--- src/rtl/decimal_to_binary_encoder_pkg.sv ---
// Shared types and constants for the one-hot decimal to binary encoder.
package dec_enc_pkg;

    localparam int DIGITS = 10;
    localparam int CODE_W = 4;

    typedef logic [DIGITS-1:0] dec_onehot_t;
    typedef logic [CODE_W-1:0] bin_code_t;

    localparam bin_code_t INVALID_CODE_DEFAULT = 4'hF;

endpackage

--- src/rtl/decimal_to_binary_encoder_onehot_classifier.sv ---
// Combinational decode of a one-hot decimal digit: OR-encoded index, highest
// set index, zero/multi-hot detection and whether the code can be encoded.
module onehot_classifier
    import dec_enc_pkg::*;
(
    input  dec_onehot_t decimal_input,
    input  logic        priority_mode,
    output bin_code_t   index,
    output bin_code_t   high_index,
    output logic        is_zero,
    output logic        is_multi,
    output logic        encodable
);

    always_comb begin
        // NOTE: every output of this block is assigned a default first, so no
        // path through the loop can leave one unassigned and infer a latch.
        index      = '0;
        high_index = '0;
        for (int i = 0; i < DIGITS; i++) begin
            if (decimal_input[i]) begin
                index      = index | bin_code_t'(i);
                high_index = bin_code_t'(i);
            end
        end
    end

    // Clearing the lowest set bit leaves something behind only if popcount > 1.
    assign is_zero   = (decimal_input == '0);
    assign is_multi  = ((decimal_input & (decimal_input - dec_onehot_t'(1))) != '0);
    assign encodable = !is_zero && (!is_multi || priority_mode);

endmodule

--- src/rtl/decimal_to_binary_encoder.sv ---
// Registered one-hot decimal to 4-bit binary encoder with per-sample error
// flags and a saturating count of malformed samples.
module decimal_to_binary_encoder
    import dec_enc_pkg::*;
#(
    parameter int        PRIORITY_MODE = 0,
    parameter int        CNT_W         = 8,
    parameter bin_code_t INVALID_CODE  = INVALID_CODE_DEFAULT
) (
    input  logic             clk,
    input  logic             rst,
    input  logic             in_valid,
    input  logic [9:0]       decimal_input,
    output logic [3:0]       binary_output,
    output logic             out_valid,
    output logic             err_none,
    output logic             err_multi,
    output logic [CNT_W-1:0] err_count
);

    localparam logic [CNT_W-1:0] CNT_MAX = '1;
    localparam logic [CNT_W-1:0] CNT_ONE = CNT_W'(1);

    bin_code_t index;
    bin_code_t high_index;
    logic      is_zero;
    logic      is_multi;
    logic      encodable;
    bin_code_t next_code;

    onehot_classifier u_classifier (
        .decimal_input (decimal_input),
        .priority_mode (PRIORITY_MODE != 0),
        .index         (index),
        .high_index    (high_index),
        .is_zero       (is_zero),
        .is_multi      (is_multi),
        .encodable     (encodable)
    );

    // A multi-hot code only reaches here as encodable in priority mode.
    assign next_code = !encodable ? INVALID_CODE :
                       is_multi   ? high_index   : index;

    // NOTE: state is updated with non-blocking assignments and the reset is in
    // the sensitivity list, so it clears the outputs without waiting for clk.
    always_ff @(posedge clk or posedge rst) begin
        if (rst) begin
            binary_output <= '0;
            out_valid     <= 1'b0;
            err_none      <= 1'b0;
            err_multi     <= 1'b0;
            err_count     <= '0;
        end else begin
            out_valid <= in_valid;
            if (in_valid) begin
                binary_output <= next_code;
                err_none      <= is_zero;
                err_multi     <= is_multi;
                if ((is_zero || is_multi) && (err_count != CNT_MAX))
                    err_count <= err_count + CNT_ONE;
            end
        end
    end

endmodule

--- config.mk ---
export PLATFORM = asap7
export DESIGN_NAME = decimal_to_binary_encoder
export DESIGN_NICKNAME = d
export VERILOG_FILES = /design/src/rtl/decimal_to_binary_encoder_pkg.sv /design/src/rtl/decimal_to_binary_encoder_onehot_classifier.sv /design/src/rtl/decimal_to_binary_encoder.sv
export SDC_FILE = /design/constraint.sdc
export NUM_CORES = 1
export LEC_CHECK = 0
export BUFFER_PORTS_ARGS = -buffer_cell BUFx4_ASAP7_75t_R
export CAP_MARGIN = 40
export CORE_ASPECT_RATIO = 0.9
export CORE_MARGIN = 1.2
export CORE_UTILIZATION = 36
export CORNER = BC
export CTS_BUF_LIST = BUFx4_ASAP7_75t_R
export CTS_CLUSTER_DIAMETER = 10
export DETAILED_ROUTE_END_ITERATION = 12
export PLACE_DENSITY = 0.65
export SKIP_CTS_REPAIR_TIMING = 1
export SYNTH_ARGS = -nofsm -noshare
export SYNTH_HDL_FRONTEND = slang
export SYNTH_SLANG_ARGS = --single-unit
export TNS_END_PERCENT = 100
--- constraint.sdc ---
# times in ps, capacitances in fF
create_clock -name clk -period 160 [get_ports clk]
set_clock_uncertainty 15 [all_clocks]
set_input_delay 0 -clock clk [delete_from_list [all_inputs] [get_ports clk]]
set_output_delay 0 -clock clk [all_outputs]
set_load 1 [all_outputs]
==> flow_summary.yaml, run 1 <==
critical_path:
  path_cells: "OR4x1 -> OA21x2 -> OA211x2 -> XNOR2x1"
  crit_arrival_ps: 179
  cp_max_fo: 6
  path_buf_inv: 0
  slowest_delay_ps: 44
  worstPathRequired_ps: 169
  critical_path.top_delay_family: "compound AO/OA/AOI/OAI gates"
  endpoint_kind: "register"
  worst-setup-path-type: "reg2reg"
  startpoint_type: "register"
  crit_slowest_cell: "DFFASRHQNx1"
timing:
  fmax_mhz: 5880
  fin_crit_sh: 1.06
  final.setup.tns_ps: -61.5
  rsz0062_at_grt: "true"
  slew_headroom: 0.868
  worst_pin_slew_ps: 42.2
  finalHoldViolCount: 0
  setup_ws_ps: -10.2
  setup_viol: 8
  period_minus_slack_ps: 170
  maxSlewViolCount: 0
drt:
  wl_m3_um: 143
  drtAntennaViolNets: 0
  drt_wl_total_um: 281
  vias: 1074
  route.m4.wl_um: 17
  wl_m2_um: 106
  route.detailed.drc: 0
  viasPerCell: 5.32
  wl_per_cell_um: 1.39
  first_pass_iters: 2
  drt_iter0_markers: 8
power_and_ir_drop:
  p_total_mw: 0.265
  power_frac_seq: 0.456
  power_density_nw_per_um2: 13400
  clockPowerShare: 0.358
  switching_power_mw: 0.0713
  max-vdd-ir-drop_uv: 3430
  p_leak_nw: 14.1
  share_comb_of_total_power: 0.186
  p_int_mw: 0.193
  switching_share: 0.269
floorplan:
  std_cell_rows: 20
  die_area_um2: 70.5
  ios: 28
  fp.coreArea_um2: 33.8
  die_h_um: 8.09
  initial_core_util: 0.383
  die_x_um: 8.72
grt:
  overflow: 0
  grt_pass1_vias: 1023
  grt_max_degree: 16
  grt_pass1_wl_um: 449
  grt_usage: 0.0493
clock_tree:
  clk_path_buf_depth: 2
  path_clk_slew_ps: 15
  cts-root-buf: "BUFx4"
  clkSinkCount: 15
  htree_levels: 1
  cts_tree: "built"
  clock_latency_ps: 38
  numCtsBuffers: 3
placement:
  dp_hpwl_um: 214
  dp.cells: 185
  globalplace.congestion: 0.471
  placed_cell_area_um2: 18.4
  io_buffers: 27
synth:
  ys_warn_count: 1
  ys_types: 20
  synth.area.top_cells: "DFFASRHQNx1 (44%), OA21x2 (8.7%), INVx1 (7.1%)"
  yosys.area.top_type: "DFFASRHQNx1"
  yosysMostFrequentCell: "INVx1"
  syn_area_per_cell_um2: 0.139
  synth_top_area_frac: 0.439
  syn_inst: 93
  yosys_register_bits: 15
  ys_seq_area_frac: 0.439
  async_flop_share: 1.00
  netlist_area_um2: 12.9
  synth_common_cells: "INVx1 (21), DFFASRHQNx1 (15), OA21x2 (11)"
  synthFlopType: "DFFASRHQNx1"
cells_and_area:
  diodes: 0
  stdcell_count: 202
  drive_gt1_frac: 0.512
  stdcell_area_um2: 19.7
  seq_area_um2: 5.69
  syn2layout_area_growth_pct: 52.3
  fillers: 187
  multi_input_area_um2: 6.08
  fin_util: 0.583
  nets: 176
outcome:
  status: "complete, but fails checks"
  violations: "negative setup slack"
job:
  cap_viol_max_count: 0
worst_hold_path:
  hp-class: "in2reg"
==> logic make-up after synthesis <==
kind of cell / count (synthesis) / share of synthesized area
AOI/OAI and AO/OA: 23 / 0.197
xor gates and xnor gates: 7 / 0.0923
buffers and inverters: 23 / 0.0878
DFF: 15 / 0.439
other: 1 / 0.00338
and+or+nand+nor: 24 / 0.180
==> final timing paths <==
| path | cells after the start | slack (ps) | startpoint | endpoint |
|---|---|---|---|---|
| worst max register to register | 4 | -10 | err_count[3] | err_count[5] |
| worst max-delay path | 4 | -10 | err_count[3] | err_count[5] |
| max in group asynchronous | 7 | 79 | rst | err_count[4] |
| worst min-delay path | 4 | 3 | decimal_input[4] | binary_output[2] |
| min in group asynchronous | 6 | 8 | rst | err_count[6] |
| worst min register to register | 2 | 34 | binary_output[3] | binary_output[3] |
==> layout by cell type, fill, tap and decap left out, types with 3 or more instances in the layout <==
cell,synthesis,layout
OA21x2,11,11
OAI21x1,3,3
BUFx4,0,30
XNOR2x1,5,5
OR4x1,6,6
OR5x1,4,4
OR3x1,4,4
INVx1,21,21
BUFx3,0,13
TIEHIx1,1,15
DFFASRHQNx1,15,15
BUFx2,1,13
OA211x2,6,6
AND2x2,3,3
==> flip-flops by register name, indices dropped and copies added, names as in the netlist <==
signal         flops
err_multi          1
err_none           1
out_valid          1
binary_output      4
err_count          8
==> layer usage <==
layer  vias to the layer above  global-route usage  part of all wire
M7                           -                   0                 0
M6                           0                   0                 0
M5                           0              0.0262             0.046
M4                          15              0.0201             0.060
M3                          41              0.0981              0.51
M2                         585              0.0979              0.38
M1                         433                   -                 -
==> metrics by stage <==
step                hold WS (ps)  setup WS (ps)
finish                      2.55          -10.2
global route                1.73          -13.2
CTS                        -43.4          -11.1
detailed placement         -2.08          -19.8
global placement           -1.95          -17.5
floorplan                  -25.0          -17.6
==> power groups by stage <==
stage | sequential (mW) | clock, mW | combinational, mW
after CTS | 0.121 | 0.0968 | 0.0419
after global placement | 0.124 | 0 | 0.0412
after detailed placement | 0.124 | 0 | 0.0418
final | 0.121 | 0.0949 | 0.0492
after global routing | 0.121 | 0.103 | 0.0518
after floorplan | 0.124 | 0 | 0.0219
==> worst reg2reg max path, stage delays in order, from the launching register on <==
cell and delay, ps:
DFFASRHQNx1 44, OR4x1 35, OA21x2 24, OA211x2 29
XNOR2x1 9
==> final cells by class <==
cell class,count,area share
tie,15,0.0333
clock inverter,1,0.00296
inverter,21,0.0466
multi-input combinational,54,0.308
tap,40,0.0592
timing repair buffer,53,0.246
sequential,15,0.288
clock buffer,3,0.0155
Note: power is estimated with default switching activity, not from simulation.
==> run 2, diff against run 1 <==
Settings changed: CELL_PAD_IN_SITES_DETAIL_PLACEMENT from default to 2, CELL_PAD_IN_SITES_GLOBAL_PLACEMENT from default to 2, CORE_ASPECT_RATIO 0.9 to 0.8, CORE_UTILIZATION 36 to 31, PLACE_DENSITY 0.65 to 0.81.
==> run 2 against run 1 <==
The flow still finishes with violations (negative setup slack); final area fell by 0.44%; core utilization shrank 7.7 points; via count up 1.5%; worst hold slack improved by 0.54 ps; setup slack worse by 4.8 ps; largest cell class unchanged; highest routed layer unchanged.
==> flow_summary.yaml, run 2 (synthesis results as in run 1) <==
drt:
  drt_wl_total_um: 337
  drtAntennaViolNets: 0
  drt_iter0_markers: 33
  vias: 1090
  first_pass_iters: 2
  viasPerCell: 5.42
  wl_per_cell_um: 1.68
  route.detailed.drc: 0
placement:
  globalplace.congestion: 0.485
  placed_cell_area_um2: 18.3
  pre_cts_ws_ps: -21.4
  io_buffers: 27
  dp_hpwl_um: 254
  dp.cells: 184
cells_and_area:
  reg.largest.list: "err_count: 8 flops, binary_output: 4 flops"
  layout_common_cells: "BUFx4 (30), INVx1 (21), DFFASRHQNx1 (15), TIEHIx1 (15), BUFx2 (13)"
  fin_util: 0.506
  stdcell_count: 201
  largest_reg_flops: 8
  diodes: 0
  registers.top_by_ff_count: "err_count"
  syn2layout_area_growth_pct: 51.6
  fillers: 285
  stdcell_area_um2: 19.6
  final_common_cell: "BUFx4"
  drive_gt1_frac: 0.509
  nets: 175
clock_tree:
  clock_latency_ps: 38
  cts_tree: "built"
  path_clk_slew_ps: 15
  numCtsBuffers: 3
  cts-root-buf: "BUFx4"
  htree_levels: 1
  clkSinkCount: 15
  clk_path_buf_depth: 2
timing:
  setup_viol: 8
  setup_ws_ps: -15.0
  final.setup.tns_ps: -93.9
  period_minus_slack_ps: 175
  fin_crit_sh: 1.09
  rsz0062_at_grt: "true"
  fmax_mhz: 5720
  whs_ps: 3.09
  maxSlewViolCount: 0
  worst_pin_slew_ps: 46.2
  slew_headroom: 0.856
  finalHoldViolCount: 0
worst_hold_path:
  worstHoldStart: "decimal_input[7]"
  hp-class: "in2reg"
grt:
  grtUsagem4: 0.0266
  grt_pass1_vias: 1076
  gr-usage-m3: 0.101
  grt_usage: 0.0519
  overflow: 0
  grt_most_used_layer: "M2"
  grt_max_degree: 16
  grt_use_m2: 0.108
  grt_pass1_wl_um: 512
floorplan:
  fp.coreArea_um2: 38.8
  die_area_um2: 78.7
  std_cell_rows: 20
  die_h_um: 8.18
  ios: 28
  initial_core_util: 0.334
  die_x_um: 9.63
critical_path:
  startpoint_type: "register"
  crit_arrival_ps: 184
  critPathCapture: "err_count[4]"
  worst-setup-path-type: "reg2reg"
  r2r_end: "err_count[4]"
  reg2reg_depth: 4
  regToRegSetupSlack_ps: -15
  crit-reg2reg-launch: "err_count[3]"
  crit_start: "err_count[3]"
  cp_max_fo: 6
  endpoint_kind: "register"
  worstPathRequired_ps: 169
power_and_ir_drop:
  p_leak_nw: 14.0
  power_density_nw_per_um2: 13500
  p_total_mw: 0.265
  max-vdd-ir-drop_uv: 4370
outcome:
  violations: "negative setup slack"
  status: "complete, but fails checks"
job:
  cap_viol_max_count: 0
-- run 2: cell types whose count changed in the layout (fill, tap and decap cells not counted) --
| cell | previous run | this run |
|---|---|---|
| BUFx3 | 13 | 12 |
-- run 2: per-layer routing --
layer	part of all wire	wire, µm	vias to the layer above
M7	0	0	-
M5	0.050	17	0
M6	0	0	0
M1	-	-	429
M2	0.38	128	600
M4	0.083	28	19
M3	0.48	162	42
-- run 2: critical path: stages (launching register included) --
cell and delay [ps]:
DFFASRHQNx1 45, OR4x1 36, OA21x2 24, OA211x2 30, XNOR2x1 10
-- run 2: worst min path at each step --
stage	depth (start not counted)	end	slack [ps]
floorplan	0	out_valid	-25
global placement	1	out_valid	-2
detailed placement	1	out_valid	-2
CTS	1	out_valid	-43
global route	4	binary_output[0]	3
finish	4	binary_output[0]	3
-- run 2: cell type report --
type | count | area, µm² | area share
Multi-Input combinational cell | 54 | 6.08 | 0.310
Sequential cell | 15 | 5.69 | 0.290
Timing Repair Buffer | 52 | 4.75 | 0.242
Tap cell | 40 | 1.17 | 0.0594
Inverter | 21 | 0.919 | 0.0468
Tie cell | 15 | 0.656 | 0.0334
Clock buffer | 3 | 0.306 | 0.0156
Clock inverter | 1 | 0.0583 | 0.00297
-- run 2: where the power goes --
| part | total [mW] | switching (mW) | leakage [nW] | internal, mW |
|---|---|---|---|---|
| registers | 0.121 | 0.000369 | 1.93 | 0.120 |
| logic | 0.0496 | 0.0236 | 11.8 | 0.0260 |
| clock network | 0.0947 | 0.0478 | 0.261 | 0.0469 |
| total | 0.265 | 0.0717 | 14.0 | 0.193 |
==> run 3, diff against run 2 <==
Settings changed: ABC_CLOCK_PERIOD_IN_PS from default to 160, CORE_MARGIN 1.2 to default.
==> run 3 against run 2 <==
Critical endpoint is now err_count[3]; wire length down 5.9%; worst hold slack worse by 5.2 ps; the flow finishes with violations (negative hold slack, negative setup slack); critical path type unchanged; final area unchanged; count of clock-buffer cells in the layout up 1; core utilization down 2.4 points; combinational power down 3%.
==> flow_summary.yaml, run 3 (synthesis results as in run 1) <==
clock_tree:
  clock_latency_ps: 37
  cts_tree: "built"
  cts-root-buf: "BUFx4"
  htree_levels: 1
  clkSinkCount: 15
  path_clk_slew_ps: 14
  numCtsBuffers: 3
  clk_path_buf_depth: 2
timing:
  maxSlewViolCount: 0
  setup_viol: 8
  rsz0062_at_grt: "true"
  whs_ps: -2.07
  final.setup.tns_ps: -72.7
  finalHoldViolCount: 15
  fin_crit_sh: 1.07
  worst_pin_slew_ps: 97.0
  setup_ws_ps: -11.6
  slew_headroom: 0.697
  fmax_mhz: 5830
  period_minus_slack_ps: 172
critical_path:
  r2r_end: "err_count[3]"
  endpoint_kind: "register"
  crit_start: "err_count[1]"
  startpoint_type: "register"
  cp_max_fo: 6
  crit_arrival_ps: 180
  worst-setup-path-type: "reg2reg"
  worstPathRequired_ps: 169
  regToRegSetupSlack_ps: -12
  critPathCapture: "err_count[3]"
  reg2reg_depth: 4
  crit-reg2reg-launch: "err_count[1]"
drt:
  drtAntennaViolNets: 0
  vias: 1076
  first_pass_iters: 2
  viasPerCell: 5.35
  wl_per_cell_um: 1.58
  drt_iter0_markers: 19
  drt_wl_total_um: 317
  route.detailed.drc: 0
placement:
  dp.cells: 188
  dp_hpwl_um: 260
  pre_cts_ws_ps: -21.5
  globalplace.congestion: 0.477
  io_buffers: 27
power_and_ir_drop:
  max-vdd-ir-drop_uv: 4080
  power_density_nw_per_um2: 13900
  p_total_mw: 0.274
  p_leak_nw: 14.0
cells_and_area:
  fin_util: 0.482
  syn2layout_area_growth_pct: 51.6
  registers.top_by_ff_count: "err_count"
  largest_reg_flops: 8
  nets: 173
  diodes: 0
  layout_common_cells: "BUFx4 (31), INVx1 (21), DFFASRHQNx1 (15), TIEHIx1 (15), BUFx3 (15)"
  stdcell_count: 201
  final_common_cell: "BUFx4"
  fillers: 281
  drive_gt1_frac: 0.503
  reg.largest.list: "err_count: 8 flops, binary_output: 4 flops"
floorplan:
  die_h_um: 7.78
  die_area_um2: 71.8
  fp.coreArea_um2: 40.7
  std_cell_rows: 21
  initial_core_util: 0.318
  die_x_um: 9.23
  ios: 28
grt:
  grt_max_degree: 16
  grt_pass1_vias: 1068
  overflow: 0
  grt_usage: 0.0544
  grt_pass1_wl_um: 499
job:
  cap_viol_max_count: 0
outcome:
  violations: "negative hold slack, negative setup slack"
  status: "complete, but fails checks"
worst_hold_path:
  hp-class: "in2async"
run 3: changes by cell type in the layout (fill, tap and decap cells not counted), sizes merged:
cell	delta
BUF	-1
INV	-1
run 3: area by class of cell:
cell class                      count  area, µm²  area share
Clock buffer                        4      0.408      0.0208
Inverter                           21      0.919      0.0468
Multi-Input combinational cell     54       6.08       0.310
Sequential cell                    15       5.69       0.290
Tap cell                           42       1.22      0.0624
Tie cell                           15      0.656      0.0334
Timing Repair Buffer               50       4.65       0.237
run 3: metrics by stage:
stage	hold WS, ps	instance area [µm²]
final	-2.07	19.6
after global routing	1.10	19.6
after CTS	-42.1	19.0
after detailed placement	-1.71	18.5
after global placement	-1.81	18.5
after floorplan	-25.0	13.6
run 3: where the power goes:
part / switching [mW] / internal [mW]
Combinational: 0.0229 / 0.0252
Clock: 0.0451 / 0.0596
Sequential: 0.000377 / 0.120
run 3: metal layers:
metal	up-vias	wire [µm]	track usage
M6	0	0	0
M4	18	19	0.0174
M7	-	0	0
M2	588	117	0.104
M5	0	15	0.0236
M3	43	164	0.121
M1	427	-	-
run 3: worst min path at each step:
| stage | startpoint | endpoint | slack [ps] | cells past startpoint |
|---|---|---|---|---|
| after global placement | in_valid | out_valid | -2 | 1 |
| after global routing | rst | err_count[2] | 1 | 4 |
| after floorplan | in_valid | out_valid | -25 | 0 |
| after CTS | in_valid | out_valid | -42 | 1 |
| final | rst | err_count[2] | -2 | 4 |
| after detailed placement | in_valid | out_valid | -2 | 1 |
run 3: worst max-delay path: stages (launching register included):
cell and delay (ps):
DFFASRHQNx1 44, OR4x1 35, OA21x2 24, OA211x2 31, XNOR2x1 9
